**config.mk**
```make
export PLATFORM = ihp-sg13g2
export DESIGN_NAME = id_stage
export DESIGN_NICKNAME = d
export VERILOG_FILES = /design/src/rtl/id_stage.sv
export SDC_FILE = /design/constraint.sdc
export NUM_CORES = 1
export LEC_CHECK = 0
export ABC_AREA = 1
export ABC_CLOCK_PERIOD_IN_PS = 3150
export BUFFER_PORTS_ARGS = -buffer_cell sg13g2_buf_2
export CORE_UTILIZATION = 65
export DETAILED_ROUTE_END_ITERATION = 8
export PLACE_DENSITY = 0.95
export SETUP_SLACK_MARGIN = 0.4
export SYNTH_ARGS = -nofsm -noshare
export SYNTH_HDL_FRONTEND = slang
export SYNTH_SLANG_ARGS = --single-unit
```
**constraint.sdc**
```tcl
create_clock -name clk -period 3.15 [get_ports clk]
set_clock_uncertainty 0.05 [all_clocks]
set_input_delay 0.63 -clock clk [delete_from_list [all_inputs] [get_ports clk]]
set_output_delay 0.63 -clock clk [all_outputs]
set_load 0.01 [all_outputs]
```
**src/rtl/id_stage.sv**
```systemverilog
// Instruction decode stage: splits a 16-bit instruction into fields, reads two
// operands from a 16x16 register file with writeback forwarding, tracks pending
// register writes in a busy scoreboard, and registers a decode bundle for execute.
module id_stage #(
    parameter bit          SB_EN   = 1'b1,
    parameter logic [15:0] RF_INIT = 16'h0000
) (
    input  logic        clk,
    input  logic        rst,
    input  logic        in_valid,
    output logic        in_ready,
    input  logic [15:0] in_instr,
    input  logic        wb_en,
    input  logic [3:0]  wb_addr,
    input  logic [15:0] wb_data,
    output logic        out_valid,
    input  logic        out_ready,
    output logic [3:0]  out_opcode,
    output logic [3:0]  out_rd,
    output logic [15:0] out_rs1_val,
    output logic [15:0] out_rs2_val,
    output logic [15:0] out_imm,
    output logic        out_we,
    output logic        out_mem_rd,
    output logic        out_mem_wr,
    output logic        out_branch,
    output logic        out_jump,
    output logic        out_illegal,
    output logic        halted
);

    typedef struct packed {
        logic [3:0]  opcode;
        logic [3:0]  rd;
        logic [15:0] rs1_val;
        logic [15:0] rs2_val;
        logic [15:0] imm;
        logic        we;
        logic        mem_rd;
        logic        mem_wr;
        logic        branch;
        logic        jump;
        logic        illegal;
    } bundle_t;

    logic [15:0] rf_q [16];
    logic [15:0] rf_d [16];
    logic [15:0] busy_q, busy_d, busy_eff_s;
    logic        halted_q, halted_d;
    logic        out_valid_q, out_valid_d;
    bundle_t     bundle_q, bundle_d, dec_s;
    logic [3:0]  rs1_idx_s, rs2_idx_s;
    logic        dec_halt_s, stall_s, accept_s;

    // Field decode: destination, source indices, immediate and control flags
    always_comb begin
        dec_s         = '0;
        rs1_idx_s     = 4'd0;
        rs2_idx_s     = 4'd0;
        dec_halt_s    = 1'b0;
        dec_s.opcode  = in_instr[15:12];
        case (in_instr[15:12])
            4'h1, 4'h2, 4'h3, 4'h4, 4'h5, 4'h6: begin
                dec_s.rd = in_instr[11:8];
                dec_s.we = 1'b1;
                rs1_idx_s = in_instr[7:4];
                rs2_idx_s = in_instr[3:0];
            end
            4'h7: begin
                dec_s.rd  = in_instr[11:8];
                dec_s.we  = 1'b1;
                rs1_idx_s = in_instr[7:4];
                dec_s.imm = {{12{in_instr[3]}}, in_instr[3:0]};
            end
            4'h8: begin
                dec_s.rd  = in_instr[11:8];
                dec_s.we  = 1'b1;
                dec_s.imm = {{8{in_instr[7]}}, in_instr[7:0]};
            end
            4'h9: begin
                dec_s.rd     = in_instr[11:8];
                dec_s.we     = 1'b1;
                dec_s.mem_rd = 1'b1;
                rs1_idx_s    = in_instr[7:4];
                dec_s.imm    = {{12{in_instr[3]}}, in_instr[3:0]};
            end
            4'hA: begin
                dec_s.mem_wr = 1'b1;
                rs2_idx_s    = in_instr[11:8];
                rs1_idx_s    = in_instr[7:4];
                dec_s.imm    = {{12{in_instr[3]}}, in_instr[3:0]};
            end
            4'hB: begin
                dec_s.branch = 1'b1;
                rs1_idx_s    = in_instr[11:8];
                rs2_idx_s    = in_instr[7:4];
                dec_s.imm    = {{12{in_instr[3]}}, in_instr[3:0]};
            end
            4'hC: begin
                dec_s.jump = 1'b1;
                dec_s.imm  = {{4{in_instr[11]}}, in_instr[11:0]};
            end
            4'hD, 4'hE: begin
                dec_s.illegal = 1'b1;
            end
            4'hF: begin
                dec_halt_s = 1'b1;
            end
            default: begin
                dec_halt_s = 1'b0;
            end
        endcase
        // Index 0 is never written or marked busy, so unused sources read 0
        if (rs1_idx_s == 4'd0) begin
            dec_s.rs1_val = 16'h0000;
        end else if (wb_en && (wb_addr == rs1_idx_s)) begin
            dec_s.rs1_val = wb_data;
        end else begin
            dec_s.rs1_val = rf_q[rs1_idx_s];
        end
        if (rs2_idx_s == 4'd0) begin
            dec_s.rs2_val = 16'h0000;
        end else if (wb_en && (wb_addr == rs2_idx_s)) begin
            dec_s.rs2_val = wb_data;
        end else begin
            dec_s.rs2_val = rf_q[rs2_idx_s];
        end
    end

    // Hazard check against busy bits as they stand after this cycle's writeback
    always_comb begin
        busy_eff_s = busy_q;
        if (wb_en) begin
            busy_eff_s[wb_addr] = 1'b0;
        end else begin
            busy_eff_s = busy_q;
        end
        if (SB_EN == 1'b1) begin
            stall_s = busy_eff_s[rs1_idx_s] | busy_eff_s[rs2_idx_s] | busy_eff_s[dec_s.rd];
        end else begin
            stall_s = 1'b0;
        end
        in_ready = !halted_q && !stall_s && (!out_valid_q || out_ready);
        accept_s = in_valid && in_ready;
    end

    // Next-state for register file, scoreboard, halt flag and output bundle
    always_comb begin
        rf_d = rf_q;
        if (wb_en && (wb_addr != 4'd0)) begin
            rf_d[wb_addr] = wb_data;
        end else begin
            rf_d = rf_q;
        end
        rf_d[0] = 16'h0000;

        busy_d = busy_eff_s;
        if (accept_s && dec_s.we && (SB_EN == 1'b1)) begin
            busy_d[dec_s.rd] = 1'b1;
        end else begin
            busy_d = busy_eff_s;
        end
        busy_d[0] = 1'b0;

        halted_d = halted_q | (accept_s & dec_halt_s);

        if (accept_s) begin
            bundle_d    = dec_s;
            out_valid_d = 1'b1;
        end else if (out_ready) begin
            bundle_d    = bundle_q;
            out_valid_d = 1'b0;
        end else begin
            bundle_d    = bundle_q;
            out_valid_d = out_valid_q;
        end
    end

    // State registers with synchronous reset
    always_ff @(posedge clk) begin
        if (rst) begin
            for (int i = 0; i < 16; i++) begin
                rf_q[i] <= (i == 0) ? 16'h0000 : RF_INIT;
            end
            busy_q      <= 16'h0000;
            halted_q    <= 1'b0;
            out_valid_q <= 1'b0;
            bundle_q    <= '0;
        end else begin
            rf_q        <= rf_d;
            busy_q      <= busy_d;
            halted_q    <= halted_d;
            out_valid_q <= out_valid_d;
            bundle_q    <= bundle_d;
        end
    end

    assign out_valid   = out_valid_q;
    assign halted      = halted_q;
    assign out_opcode  = bundle_q.opcode;
    assign out_rd      = bundle_q.rd;
    assign out_rs1_val = bundle_q.rs1_val;
    assign out_rs2_val = bundle_q.rs2_val;
    assign out_imm     = bundle_q.imm;
    assign out_we      = bundle_q.we;
    assign out_mem_rd  = bundle_q.mem_rd;
    assign out_mem_wr  = bundle_q.mem_wr;
    assign out_branch  = bundle_q.branch;
    assign out_jump    = bundle_q.jump;
    assign out_illegal = bundle_q.illegal;

endmodule

```
**ihp-sg13g2_excerpts/config.mk**
```make
# Some lines of ihp-sg13g2/config.mk
# The design's config.mk overrides what is set with ?=.
export DONT_USE_CELLS += \
sg13g2_lgcp_1 \
sg13g2_sighold \
sg13g2_slgcp_1 \
sg13g2_dfrbp_2
export IO_PLACER_V ?= Metal2
export IO_PLACER_H ?= Metal3
export MIN_ROUTING_LAYER    ?= Metal2
export MAX_ROUTING_LAYER    ?= Metal5
```
**ihp-sg13g2_excerpts/tech.lef**
```lef
# Some lines of ihp-sg13g2/lef/sg13g2_tech.lef
LAYER Metal2
  TYPE ROUTING ;
  DIRECTION VERTICAL ;
  PITCH 0.48 ;
  WIDTH 0.20 ;
END Metal2
LAYER Metal3
  TYPE ROUTING ;
  DIRECTION HORIZONTAL ;
  PITCH 0.42 ;
  WIDTH 0.20 ;
END Metal3
LAYER Metal4
  TYPE ROUTING ;
  DIRECTION VERTICAL ;
  PITCH 0.48 ;
  WIDTH 0.20 ;
END Metal4
LAYER Metal5
  TYPE ROUTING ;
  DIRECTION HORIZONTAL ;
  PITCH 0.42 ;
  WIDTH 0.20 ;
END Metal5
# Some lines of ihp-sg13g2/lef/sg13g2_stdcell.lef
SITE CoreSite
  CLASS CORE ;
  SIZE 0.48 BY 3.78 ;
END CoreSite
```
**ihp-sg13g2_excerpts/setRC.tcl**
```tcl
# Some lines of ihp-sg13g2/setRC.tcl
# Resistance in kohm and capacitance in pF, per um of wire. Final timing uses extracted values instead.
set_layer_rc -layer Metal2 -resistance 2.53519E-03 -capacitance 1.69121E-04
set_layer_rc -layer Metal3 -resistance 1.54329E-03 -capacitance 1.82832E-04
set_layer_rc -layer Metal4 -resistance 6.31424E-04 -capacitance 1.66454E-04
set_layer_rc -layer Metal5 -resistance 6.84051E-04 -capacitance 8.57431E-05
set_wire_rc -signal -resistance 2.07259E-03 -capacitance 1.73072E-04
set_wire_rc -clock -resistance 2.48603E-03 -capacitance 1.44812E-04
```
**ihp-sg13g2_excerpts/cells.lib**
```liberty
/* Excerpt of the cell library that the flow read, with its values unchanged. Cells: for some kinds
   of gate, the type with the most total area after synthesis of run 1. It also covers part of the
   worst setup path after layout of run 1. Delay tables are given for some arcs of that path, cut to
   the rows and columns near its slews and loads. The other tables are samples, cut to their first
   index points. Other cells, attributes and tables are omitted. */
/* ihp-sg13g2/lib/sg13g2_stdcell_typ_1p20V_25C.lib */
library (sg13g2_stdcell_typ_1p20V_25C) {
  delay_model : table_lookup;
  capacitive_load_unit (1,pf);
  leakage_power_unit : "1pW";
  time_unit : "1ns";
  voltage_unit : "1V";
  nom_temperature : 25;
  nom_voltage : 1.2;
  operating_conditions (sg13g2_stdcell_typ_1p20V_25C) {
    process : 1;
    temperature : 25;
    voltage : 1.2;
  }
  lu_table_template (TIMING_DELAY_7x7ds1) {
    variable_1 : input_net_transition;
    variable_2 : total_output_net_capacitance;
  }
  power_lut_template (passive_POWER_7x1ds1) {
    variable_1 : input_transition_time;
  }
  cell (sg13g2_a21oi_1) {
    area : 9.072;
    cell_leakage_power : 114.477;
    pin (Y) {
      direction : "output";
      function : "!((A1*A2)+B1)";
      timing () {
        related_pin : "A1";
        timing_sense : negative_unate;
        timing_type : combinational;
        cell_rise (TIMING_DELAY_7x7ds1) {
          index_1 ("0.0966, 0.174");
          index_2 ("0.001, 0.0234");
          values ( \
            "0.0726478, 0.211162", \
            "0.0867366, 0.238452" \
          );
        }
      }
    }
    pin (A1) {
      direction : "input";
      capacitance : 0.00301392;
    }
    pin (A2) {
      direction : "input";
      capacitance : 0.00304949;
    }
    pin (B1) {
      direction : "input";
      capacitance : 0.00287829;
    }
  }
  cell (sg13g2_buf_1) {
    area : 7.2576;
    pin (X) {
      direction : "output";
      function : "A";
      timing () {
        related_pin : "A";
        timing_sense : positive_unate;
        timing_type : combinational;
        cell_rise (TIMING_DELAY_7x7ds1) {
          index_1 ("0.0186, 0.0966, 0.174");
          index_2 ("0.001, 0.0234");
          values ( \
            "0.0497009, 0.115315", \
            "0.0829743, 0.149228", \
            "0.103788, 0.170779" \
          );
        }
      }
    }
    pin (A) {
      direction : "input";
      capacitance : 0.00226339;
    }
  }
  cell (sg13g2_dfrbpq_1) {
    area : 48.9888;
    cell_leakage_power : 510.516;
    pin (Q) {
      direction : "output";
      function : "IQ";
    }
    pin (CLK) {
      direction : "input";
      capacitance : 0.00276968;
      internal_power () {
        rise_power (passive_POWER_7x1ds1) {
          index_1 ("0.0186, 0.0966, 0.174");
          values ( \
            "0.0110468, 0.0106605, 0.0106869" \
          );
        }
      }
    }
    pin (D) {
      direction : "input";
      capacitance : 0.00141962;
    }
    pin (RESET_B) {
      direction : "input";
      capacitance : 0.00508666;
    }
    ff (IQ,IQN) {
      clear : "RESET_B'";
      clocked_on : "CLK";
      next_state : "D";
    }
  }
  cell (sg13g2_inv_4) {
    area : 10.8864;
    pin (Y) {
      direction : "output";
      function : "!(A)";
      timing () {
        related_pin : "A";
        timing_sense : negative_unate;
        timing_type : combinational;
        cell_fall (TIMING_DELAY_7x7ds1) {
          index_1 ("0.0966, 0.174, 0.3294");
          index_2 ("0.001, 0.0936");
          values ( \
            "0.0319803, 0.117677", \
            "0.0399339, 0.151627", \
            "0.0498548, 0.202455" \
          );
        }
      }
    }
    pin (A) {
      direction : "input";
      capacitance : 0.0112211;
    }
  }
  cell (sg13g2_nand2_1) {
    area : 7.2576;
    pin (Y) {
      direction : "output";
      function : "!(A*B)";
      timing () {
        related_pin : "A";
        timing_sense : negative_unate;
        timing_type : combinational;
        cell_rise (TIMING_DELAY_7x7ds1) {
          index_1 ("0.0186, 0.0966");
          index_2 ("0.001, 0.0234, 0.039");
          values ( \
            "0.022718, 0.0868603, 0.130096", \
            "0.0437056, 0.129513, 0.174291" \
          );
        }
      }
    }
    pin (A) {
      direction : "input";
      capacitance : 0.00288593;
    }
    pin (B) {
      direction : "input";
      capacitance : 0.00297812;
    }
  }
  cell (sg13g2_nand3_1) {
    area : 9.072;
    pin (Y) {
      direction : "output";
      function : "!(A*B*C)";
      timing () {
        related_pin : "A";
        timing_sense : negative_unate;
        timing_type : combinational;
        cell_fall (TIMING_DELAY_7x7ds1) {
          index_1 ("0.0186, 0.0966");
          index_2 ("0.001, 0.0234");
          values ( \
            "0.0439296, 0.180243", \
            "0.0694206, 0.217081" \
          );
        }
      }
      timing () {
        related_pin : "B";
        timing_sense : negative_unate;
        timing_type : combinational;
        cell_fall (TIMING_DELAY_7x7ds1) {
          index_1 ("0.0186, 0.0966, 0.174");
          index_2 ("0.001, 0.0234");
          values ( \
            "0.0533148, 0.188643", \
            "0.0793009, 0.223065", \
            "0.0964369, 0.254611" \
          );
        }
      }
    }
    pin (A) {
      direction : "input";
      capacitance : 0.00287977;
    }
    pin (B) {
      direction : "input";
      capacitance : 0.00300949;
    }
    pin (C) {
      direction : "input";
      capacitance : 0.00297917;
    }
  }
  cell (sg13g2_nor2_2) {
    area : 10.8864;
    pin (Y) {
      direction : "output";
      function : "!(A+B)";
      timing () {
        related_pin : "B";
        timing_sense : negative_unate;
        timing_type : combinational;
        cell_rise (TIMING_DELAY_7x7ds1) {
          index_1 ("0.0186, 0.0966");
          index_2 ("0.001, 0.0234");
          values ( \
            "0.0310609, 0.0993172", \
            "0.0515849, 0.133242" \
          );
        }
      }
    }
    pin (A) {
      direction : "input";
      capacitance : 0.00580332;
    }
    pin (B) {
      direction : "input";
      capacitance : 0.00560432;
    }
  }
  cell (sg13g2_o21ai_1) {
    area : 9.072;
    cell_leakage_power : 126.64;
    pin (Y) {
      direction : "output";
      function : "!((A1+A2)*B1)";
    }
    pin (A1) {
      direction : "input";
      capacitance : 0.00337155;
    }
    pin (A2) {
      direction : "input";
      capacitance : 0.0033406;
    }
    pin (B1) {
      direction : "input";
      capacitance : 0.00320963;
    }
  }
}
```
### The excerpt's cells in the synthesized netlist of run 1

Instances and area:

| library cell | count | total area (um^2) |
|---|---|---|
| dfrbpq_1 | 315 | 15431.5 |
| a21oi_1 | 513 | 4653.9 |
| o21ai_1 | 399 | 3619.7 |
| nand2_1 | 262 | 1901.5 |
| buf_1 | 149 | 1081.4 |
| nand3_1 | 118 | 1070.5 |
| nor2_2 | 8 | 87.1 |
| inv_4 | 6 | 65.3 |
| types not in the excerpt (24) | 779 | 6564.5 |
| all cells | 2549 | 34475.4 |

### Slew, load and delay along the final worst setup path of run 1

With extracted wires. A load is pins plus wire; the timer also models wire resistance, so a delay can differ from the table's value at that load.

| start of the path | value |
|---|---|
| path kind | in2reg |
| input arrival | 0.6300 ns |

Arcs:

| library cell | arc | edges | input wire delay (ns) | input transition (ns) | fanout | load capacitance (pF) | arc delay (ns) |
|---|---|---|---|---|---|---|---|
| buf_16 | A->X | fall->fall | 0.0020 | 0.0040 | 4 | 0.0424 | 0.0621 |
| inv_8 | A->Y | fall->rise | 0.0068 | 0.0252 | 4 | 0.0232 | 0.0253 |
| nand2_2 | B->Y | rise->fall | 0.0015 | 0.0201 | 6 | 0.0389 | 0.1147 |
| buf_2 | A->X | fall->fall | 0.0027 | 0.1260 | 2 | 0.0130 | 0.1226 |
| nor2_2 | B->Y | fall->rise | 0.0012 | 0.0354 | 1 | 0.0190 | 0.0917 |
| nor2b_2 | A->Y | rise->fall | 0.0019 | 0.0993 | 3 | 0.0265 | 0.0849 |
| nand2_2 | B->Y | fall->rise | 0.0015 | 0.0653 | 5 | 0.0251 | 0.0791 |
| buf_1 | A->X | rise->rise | 0.0007 | 0.0692 | 1 | 0.0155 | 0.1133 |
| a21oi_2 | A2->Y | rise->fall | 0.0016 | 0.0718 | 5 | 0.0450 | 0.1558 |
| nand2_2 | B->Y | fall->rise | 0.0036 | 0.1515 | 4 | 0.0326 | 0.1242 |
| inv_4 | A->Y | rise->fall | 0.0036 | 0.1027 | 3 | 0.0252 | 0.0545 |
| nand2_1 | A->Y | fall->rise | 0.0019 | 0.0390 | 1 | 0.0109 | 0.0583 |
| [2 not listed] | n/a | n/a | n/a | n/a | n/a | n/a | n/a |
| nand3_1 | B->Y | rise->fall | 0.0007 | 0.0545 | 2 | 0.0094 | 0.1173 |
| buf_1 | A->X | fall->fall | 0.0010 | 0.1051 | 1 | 0.0059 | 0.0998 |
| buf_1 | A->X | fall->fall | 0.0006 | 0.0301 | 1 | 0.0050 | 0.0674 |
| buf_1 | A->X | fall->fall | 0.0002 | 0.0254 | 1 | 0.0072 | 0.0707 |
| buf_1 | A->X | fall->fall | 0.0007 | 0.0316 | 1 | 0.0046 | 0.0668 |
| buf_1 | A->X | fall->fall | 0.0004 | 0.0242 | 1 | 0.0090 | 0.0744 |
| nor3_2 | C->Y | fall->rise | 0.0010 | 0.0370 | 2 | 0.0165 | 0.1217 |
| buf_2 | A->X | rise->rise | 0.0013 | 0.1370 | 3 | 0.0238 | 0.1396 |
| buf_8 | A->X | rise->rise | 0.0042 | 0.0620 | 7 | 0.0450 | 0.0912 |
| buf_2 | A->X | rise->rise | 0.0087 | 0.0394 | 8 | 0.0415 | 0.1255 |
| nand3_1 | A->Y | rise->fall | 0.0050 | 0.0944 | 1 | 0.0110 | 0.1340 |
| a21oi_1 | A1->Y | fall->rise | 0.0007 | 0.1264 | 1 | 0.0174 | 0.1824 |

| at the end point | value |
|---|---|
| arrival time | 3.2524 ns |
| data required time | 3.2849 ns |
| slack | 0.0325 ns |

==> results of run 1 <==
through the flow:
| step | utilization [%] | std cells | hold WS [ns] |
|---|---|---|---|
| floorplan | - | 2863 | 0.226 |
| global placement | 72.4 | 3046 | 0.236 |
| detailed placement | 72.4 | 3046 | 0.241 |
| CTS | 76.9 | 3115 | 0.249 |
| global route | 78.5 | 3180 | 0.273 |
| finish | 78.5 | 3180 | 0.252 |
registers in the layout (all words and copies together), names as in the netlist:
register     flops
busy_q          15
halted           1
out_branch       1
out_illegal      1
out_imm         12
out_jump         1
out_mem_rd       1
out_mem_wr       1
out_opcode       4
out_rd           4
out_rs1_val     16
out_rs2_val     16
out_valid        1
out_we           1
rf_q           240
power breakdown:
part           internal, uW  switching [uW]
registers              5580            63.1
logic                   395            1010
clock network          2090            1270
critical path, stage by stage:
cell and delay, ns:
buf_16 0.06, inv_8 0.03, nand2_2 0.11, buf_2 0.12, nor2_2 0.09, nor2b_2 0.08
nand2_2 0.08, buf_1 0.11, a21oi_2 0.16, nand2_2 0.12, inv_4 0.05, nand2_1 0.06
nand3_1 0.11, nand2_1 0.07, nand3_1 0.12, buf_1 0.10, buf_1 0.07, buf_1 0.07
buf_1 0.07, buf_1 0.07, nor3_2 0.12, buf_2 0.14, buf_8 0.09, buf_2 0.13
nand3_1 0.13, a21oi_1 0.18
area by class of cell:
| type | instances | area (um2) |
|---|---|---|
| repair buffers | 523 | 4370 |
| clock buffers | 50 | 2070 |
| flip-flops and latches | 315 | 15400 |
| tie cells | 315 | 2290 |
| multi-input cells | 1677 | 15000 |
| fillers | 1775 | 11200 |
| inverters | 300 | 1740 |
worst paths after layout:
| check | depth (start not counted) | slack (ns) | end | startpoint |
|---|---|---|---|---|
| min reg2reg | 2 | 0.25 | rf_q[101]$_SDFFE_PP0P_ | rf_q[101]$_SDFFE_PP0P_ |
| max | 26 | 0.03 | busy_q[15]$_SDFF_PP0_ | in_instr[14] |
| min | 2 | 0.25 | rf_q[101]$_SDFFE_PP0P_ | rf_q[101]$_SDFFE_PP0P_ |
| max reg2reg | 18 | 0.80 | busy_q[15]$_SDFF_PP0_ | busy_q[10]$_SDFF_PP0_ |
per-layer routing:
layer / wire [um] / share of wire, % / track usage (%) / vias to the layer above
Metal1: - / - / - / 9697
Metal2: 44600 / 37 / 44.9 / 10817
Metal3: 42600 / 35 / 26.8 / 3653
Metal4: 28900 / 24 / 7.04 / 651
Metal5: 3790 / 3.2 / 0.257 / -
Yosys cell counts, drive strengths merged:
library cell	instances	area share [%]
a21oi	517	14
o21ai	399	10
dfrbpq	315	45
inv	300	5.0
nand2	277	6.0
buf	256	7.3
nor2	181	3.9
nand3	118	3.1
nor3	57	1.6
a22oi	48	1.5
nor2b	25	0.72
a221oi	18	0.76
nand2b	12	0.32
xnor2	7	0.29
a21o	6	0.22
and2	4	0.11
nand4	4	0.13
nand3b	2	0.074
and3	1	0.037
or2	1	0.026
tiehi	1	0.021
logic make-up (layout without fill, tap and decap cells):
kind of cell | Yosys count | count (layout) | synth area share, %
AND/OR/NAND/NOR | 682 | 682 | 16.0
XOR/XNOR | 7 | 7 | 0.295
AO/OA/AOI/OAI | 988 | 988 | 26.7
flip-flops | 315 | 315 | 44.8
other | 1 | 315 | 0.0211
buffers and inverters | 556 | 873 | 12.3
repair_timing:
item                                    in CTS  in global routing
setup buffers                               19                 65
gates resized for setup                     24                 87
hold buffers                                 0                  0
endpoints found under the setup margin       2                 76
pin swaps                                    9                 33
endpoints found under the hold margin        0                  0
==> results_dict.tcl, run 1 <==
set metrics [dict create \
    p_leak_uw 1.04 \
    fmax_mhz 321 \
    clkTransAtPathRegs_ns 0.03 \
    rows 60 \
    rsz0062_at_grt "yes" \
    period_minus_slack_ns 3.12 \
    die_y_um 265 \
    final_area_um2 40900 \
    ys.warnings.count 1 \
    gr-usage-all-layers_pct 19.1 \
    drv_fanout 0 \
    drcViolationCount 15 \
    drv_slew 0 \
    first_iter_violations 4100 \
    synth_seq_cells 315 \
    power_uw 10400 \
    hold_violations 0 \
    die_w_um 265 \
    status "finished with violations" \
    htree_levels 3 \
    mostFrequentLayoutCell "a21oi_1" \
    placed_cell_area_um2 37800 \
    worst_pin_slew_ns 0.364 \
    vias_per_cell 7.80 \
    drt_wl_total_mm 120 \
    overflow 0 \
    final_cell_mix "a21oi_1 (512), o21ai_1 (399), buf_1 (351)" \
    start_util_pct 66.1 \
    layout.nets 3222 \
    dieArea_um2 70400 \
    routedWlPerCell_um 37.7 \
    p_per_area_nw_per_um2 255 \
    fin_ws_ns 0.0325 \
    cp.arrival_ns 3.25 \
    grt_max_degree 9 \
    crit_required_ns 3.28 \
    cp_max_fo 8 \
    portBuffers 105 \
    antenna_found_initial 0 \
    crit_type "in2reg" \
    io_pins 106 \
    critPathCaptureType "flip-flop" \
    clock_latency_ns 0.35 \
    grt_pass1_wl_mm 155 \
    tritoncts "done" \
    vias 24818 \
    drive_gt1_share_pct 10.8 \
    core_um2 52100 \
    avgSynthCellArea_um2 13.5 \
    antenna_cells 0 \
    syn_area_um2 34500 \
    gp_congestion 0.600 \
    first_global_vias 20462 \
    worstHoldPathType "reg2reg" \
    finalCritPeriodShare_pct 99.0 \
    slew_headroom_pct 85.5 \
    violations "DRC" \
    clk_path_buf_depth 3 \
    area_growth_pct 18.8 \
    synthDistinctLibCells 32 \
    netlist_instances 2549 \
    pre_cts_slack_ns 0.0712 \
    dr.pass1.iters 9 \
    startpoint_type "input pin" \
    ir_drop_uv 7070 \
    timing.setup.tns_ns 0 \
    cts_buffers 49 \
    maxCapViolations 0 \
    hpwl_mm 73.5 \
    seq_area_frac_synth_pct 44.8 \
    root_buffer "buf_8" \
    nWellTaps 0 \
    detail-route-antenna-nets 0 \
    clock_sinks 315 \
    finalSetupViolCount 0 \
]
(Power assumes the default switching activity.)
==> inputs of run 2 (changes only) <==
--- a/config.mk
+++ b/config.mk
@@ -5,12 +5,11 @@
 export SDC_FILE = /design/constraint.sdc
 export NUM_CORES = 1
 export LEC_CHECK = 0
-export ABC_AREA = 1
 export ABC_CLOCK_PERIOD_IN_PS = 3150
 export BUFFER_PORTS_ARGS = -buffer_cell sg13g2_buf_2
-export CORE_UTILIZATION = 65
+export CORE_UTILIZATION = 35
 export DETAILED_ROUTE_END_ITERATION = 8
-export PLACE_DENSITY = 0.95
+export PLACE_DENSITY = 0.61
 export SETUP_SLACK_MARGIN = 0.4
 export SYNTH_ARGS = -nofsm -noshare
 export SYNTH_HDL_FRONTEND = slang
==> results_dict.tcl, run 2 <==
set metrics [dict create \
    antenna_found_initial 0 \
    critPathCaptureType "output port" \
    finalSetupViolCount 0 \
    io_pins 106 \
    drv_slew 0 \
    gp_congestion 0.477 \
    final_cell_mix "nand2_1 (541), dfrbpq_1 (315), tiehi (315)" \
    yosys-top-cells-area "dfrbpq_1 (45%), mux4_1 (12%), nand2_1 (11%), a21oi_1 (7.4%), buf_1 (3.1%)" \
    ctsHoldBuffers 0 \
    combPwrFrac_pct 9.8 \
    clkTransAtPathRegs_ns 0.02 \
    synth.most_common_cell "nand2_1" \
    pwr-share-seq_pct 55.1 \
    routedWlPerCell_um 32.2 \
    netlist_instances 2028 \
    first_iter_violations 1085 \
    rows 82 \
    rsz0062_at_grt "yes" \
    worstHoldPathType "reg2reg" \
    p_per_area_nw_per_um2 250 \
    ys.warnings.count 1 \
    fin_util_pct 41.4 \
    area_growth_pct 16.8 \
    regArea_um2 15400 \
    status "finished clean" \
    grt_max_degree 9 \
    antenna_cells 0 \
    core_um2 97000 \
    pre_cts_slack_ns 0.165 \
    layout.nets 2625 \
    reg2reg_depth 14 \
    worst_pin_slew_ns 0.771 \
    whs_ns 0.239 \
    crit_required_ns 2.47 \
    switching_share_pct 17.6 \
    top_register "rf_q" \
    ir_drop_uv 6250 \
    multi_input_area_um2 16200 \
    root_buffer "buf_16" \
    fin_ws_ns 0.415 \
    dieArea_um2 122000 \
    period_minus_slack_ns 2.74 \
    crit_type "in2out" \
    startpoint_type "input pin" \
    cp.arrival_ns 2.06 \
    die_w_um 349 \
    tritoncts "done" \
    p_leak_uw 3.72 \
    first_global_vias 16225 \
    hpwl_mm 65.9 \
    htree_levels 3 \
    clock_latency_ns 0.28 \
    start_util_pct 35.5 \
    synthTopCellsByCount "nand2_1 (541), dfrbpq_1 (315), a21oi_1 (280), buf_1 (145), mux4_1 (109)" \
    hold_violations 0 \
    min_path_cells 2 \
    yosysTopAreaCell "dfrbpq_1" \
    largest_reg_flops 240 \
    drcViolationCount 0 \
    nWellTaps 0 \
    timing.setup.tns_ns 0 \
    yosys.area.top_type_share_pct 44.8 \
    clk_path_buf_depth 3 \
    mostFrequentLayoutCell "nand2_1" \
    fmax_mhz 366 \
    vias_per_cell 6.27 \
    portBuffers 105 \
    dr.pass1.iters 5 \
    grt_pass1_wl_mm 124 \
    avgSynthCellArea_um2 17.0 \
    synth_ff_type "dfrbpq_1" \
    drv_fanout 0 \
    vias 16184 \
    nFillCells 5982 \
    clock_sinks 315 \
    switchingPower_uw 1770 \
    syn_area_um2 34400 \
    detail-route-antenna-nets 0 \
    p_clk_share_pct 35.2 \
    overflow 0 \
    intPower_uw 8280 \
    cts_buffers 49 \
    die_y_um 349 \
    gr-usage-all-layers_pct 8.78 \
    synthDistinctLibCells 37 \
    drt_wl_total_mm 83.1 \
    synth_seq_cells 315 \
    cp_max_fo 8 \
    slew_headroom_pct 69.3 \
    finalCritPeriodShare_pct 86.8 \
    drive_gt1_share_pct 9.60 \
    maxCapViolations 0 \
    seq_area_frac_synth_pct 44.8 \
]
==> run 2: cell types whose count changed after synthesis, sizes merged, moves of 74 or more <==
cell	before	now
nand2	277	545
nand3	118	44
o21ai	399	71
nor2	181	60
inv	300	27
mux4	0	109
a21oi	517	284
==> run 2: final timing paths <==
check / from / end / slack [ns]
setup / recovery: in_instr[12] / in_ready / 0.41
hold / removal: out_rs2_val[5]$_SDFFE_PP0P_ / out_rs2_val[5]$_SDFFE_PP0P_ / 0.24
setup reg to reg: busy_q[10]$_SDFF_PP0_ / out_rs1_val[2]$_SDFFE_PP0P_ / 1.08
hold reg to reg: out_rs2_val[5]$_SDFFE_PP0P_ / out_rs2_val[5]$_SDFFE_PP0P_ / 0.24
==> run 2: power groups by stage <==
stage               combinational [uW]  sequential (uW)  clock (uW)
global placement                   925             5580           0
finish                             982             5540        3540
global route                      1050             5540        3700
floorplan                          732             5580           0
CTS                                939             5540        3550
detailed placement                 932             5580           0
==> run 2: layout make-up <==
class | instances | area share, %
multi-input combinational | 1430 | 40.3
sequential | 315 | 38.4
timing repair buffer | 446 | 9.59
tie | 315 | 5.69
clock buffer | 50 | 5.64
inverter | 27 | 0.379
==> run 2: logic make-up after synthesis <==
logic type	count (synthesis)	synth area share, %
and+or+nand+nor	841	20.1
buffers and inverters	282	8.25
muxes	163	14.9
xor gates and xnor gates	9	0.380
other	1	0.0211
AOI/OAI and AO/OA	417	11.5
DFF	315	44.8
==> run 2: worst max-delay path, stage by stage <==
cell	delay [ns]
buf_4	0.08
buf_8	0.09
or4_1	0.24
and2_2	0.15
buf_2	0.09
and2_1	0.10
o21ai_1	0.06
a221oi_1	0.13
nor4_2	0.19
and3_2	0.22
buf_8	0.09
==> run 2: per-stage QoR <==
step / cells / total power [uW] / cell area [um2]
floorplan: 2342 / 6310 / 36700
global placement: 2470 / 6500 / 37200
detailed placement: 2470 / 6510 / 37200
CTS: 2538 / 10000 / 39600
global route: 2583 / 10300 / 40200
finish: 2583 / 10100 / 40200
==> run 2: metal layers <==
layer	global-route usage, %	up-vias	wire length, um
Metal3	14.9	416	39100
Metal5	0	-	35
Metal2	20.7	7609	41300
Metal4	0.0139	6	2710
Metal1	-	8153	-
==> run 2: what timing repair did <==
action | 4_1_cts | 5_1_grt
resized for setup | 12 | 38
setup endpoints to repair | 1 | 9
setup buffers | 18 | 45
hold endpoints to repair | 0 | 0
pin swaps | 10 | 32
==> inputs of run 3 (changes only) <==
--- a/config.mk
+++ b/config.mk
@@ -8,6 +8,7 @@
 export ABC_CLOCK_PERIOD_IN_PS = 3150
 export BUFFER_PORTS_ARGS = -buffer_cell sg13g2_buf_2
 export CORE_UTILIZATION = 35
+export CTS_BUF_LIST = sg13g2_buf_8
 export DETAILED_ROUTE_END_ITERATION = 8
 export PLACE_DENSITY = 0.61
 export SETUP_SLACK_MARGIN = 0.4
==> results_dict.tcl, run 3 (synthesis gave the netlist of run 2 again) <==
set metrics [dict create \
    critPathCaptureType "output port" \
    status "finished clean" \
    nFillCells 6082 \
    route.metal4.wl_mm 3.07 \
    timing.setup.tns_ns 0 \
    intPower_uw 7130 \
    io_pins 106 \
    die_y_um 349 \
    highest_layer "Metal5" \
    hold_violations 0 \
    drive_gt1_share_pct 9.53 \
    wl_metal3_mm 39.1 \
    instances_no_fill 2581 \
    dp.cells 2470 \
    portBuffers 105 \
    startpoint_type "input pin" \
    hpwl_mm 65.9 \
    clkTransAtPathRegs_ns 0.03 \
    maxCapViolations 0 \
    path_cells "buf_16 -> nand3b_1 -> buf_2 -> buf_1 -> o21ai_1 -> a21oi_1 -> o21ai_1 -> a221oi_1 -> nor4_2 -> and3_2 -> buf_8" \
    p_clk_share_pct 25.4 \
    switching_share_pct 18.2 \
    drcViolationCount 0 \
    ctsHoldBuffers 0 \
    p_per_area_nw_per_um2 223 \
    cp_top_family "simple AND/OR/NAND/NOR gates" \
    dr.pass1.iters 5 \
    tritoncts "done" \
    overflow 0 \
    root_buffer "buf_8" \
    fin_ws_ns 0.407 \
    top_register "rf_q" \
    p_leak_uw 3.76 \
    vias 16292 \
    whs_ns 0.241 \
    crit_type "in2out" \
    cts_buffers 49 \
    antenna_cells 0 \
    area_growth_pct 13.5 \
    gp_congestion 0.477 \
    grt_pass1_wl_mm 124 \
    core_um2 97000 \
    pwr-share-seq_pct 63.4 \
    gr-usage-all-layers_pct 8.78 \
    finalSetupViolCount 0 \
    fmax_mhz 365 \
    htree_levels 3 \
    layout.nets 2621 \
    die_w_um 349 \
    first_iter_violations 931 \
    rsz0062_at_grt "yes" \
    combPwrFrac_pct 11.2 \
    finalCritPeriodShare_pct 87.1 \
    drv_slew 0 \
    period_minus_slack_ns 2.74 \
    drt_wl_total_mm 83.1 \
    antenna_found_initial 0 \
    start_util_pct 35.5 \
    nWellTaps 0 \
    mostFrequentLayoutCell "nand2_1" \
    slowest_stage "and3_2" \
    critPathBufInv 4 \
    rr_startpoint "busy_q[11]$_SDFF_PP0_" \
    final_cell_mix "nand2_1 (541), dfrbpq_1 (315), tiehi (315)" \
    dieArea_um2 122000 \
    detail-route-antenna-nets 0 \
    crit_required_ns 2.47 \
    holdCritStartpoint "out_rs2_val[5]$_SDFFE_PP0P_" \
    max_stage_delay_ns 0.22 \
    largest_reg_flops 240 \
    r2r_slack_ns 1.12 \
    rows 82 \
    crit_start "wb_addr[3]" \
    clock_latency_ns 0.31 \
    slew_headroom_pct 69.9 \
    first_global_vias 16180 \
    switchingPower_uw 1580 \
    clock_sinks 315 \
    vias_per_cell 6.31 \
    pre_cts_slack_ns 0.165 \
    cp_max_fo 5 \
    clk_path_buf_depth 3 \
    fin_util_pct 40.3 \
    worstHoldPathType "reg2reg" \
    cp_common_cell "o21ai_1" \
    cp.arrival_ns 2.06 \
    routedWlPerCell_um 32.2 \
    drv_fanout 0 \
    worst_pin_slew_ns 0.755 \
    drt-metal2-wl_mm 40.9 \
    ir_drop_uv 5210 \
    grt_max_degree 9 \
]
## run 3: area by class of cell
class	count	area (um2)	share of cell area, %
multi-input cells	1430	16200	41.5
flip-flops and latches	315	15400	39.5
repair buffers	442	3800	9.73
tie cells	315	2290	5.85
clock buffers	50	1180	3.02
inverters	27	152	0.390
clock inverters	2	10.9	0.0279
## run 3: power by group through the flow
| stage | sequential (uW) | combinational (uW) | clock, uW |
|---|---|---|---|
| 2_1_floorplan | 5580 | 732 | 0 |
| 3_3_place_gp | 5580 | 925 | 0 |
| 3_5_place_dp | 5580 | 932 | 0 |
| 4_1_cts | 5520 | 938 | 2230 |
| 5_1_grt | 5520 | 1050 | 2390 |
| 6_report | 5520 | 978 | 2220 |
## run 3: final timing paths
path / to / cells past startpoint
min reg2reg: out_rs2_val[5]$_SDFFE_PP0P_ / 2
max reg2reg: out_rs2_val[0]$_SDFFE_PP0P_ / 14
min: out_rs2_val[5]$_SDFFE_PP0P_ / 2
max: in_ready / 11
## run 3: metal layers
layer | GRT usage [%] | up-vias
Metal3 | 14.9 | 480
Metal1 | - | 8152
Metal5 | 0 | -
Metal4 | 0.0208 | 6
Metal2 | 20.7 | 7654
## run 3: repair_timing
item / CTS / global route
hold endpoints to repair: 0 / 0
setup endpoints to repair: 1 / 1
cloned: 0 / 0
pin swaps: 10 / 31
gates resized for setup: 12 / 34
setup buffers: 18 / 41
## run 3: per-stage QoR
stage	cell area [um2]	total power, uW
2_1_floorplan	36700	6310
3_3_place_gp	37200	6500
3_5_place_dp	37200	6510
4_1_cts	38500	8690
5_1_grt	39000	8960
6_report	39000	8720
## run 3: worst reg2reg max path: stages, from the launching register on
cell	delay, ns
dfrbpq_1	0.19
and2_1	0.09
o21ai_1	0.05
o21ai_1	0.09
a221oi_1	0.17
o21ai_1	0.11
nor4_2	0.17
buf_1	0.11
nand4_1	0.20
buf_4	0.15
buf_2	0.10
buf_1	0.13
buf_1	0.16
nand3_1	0.07
o21ai_1	0.06
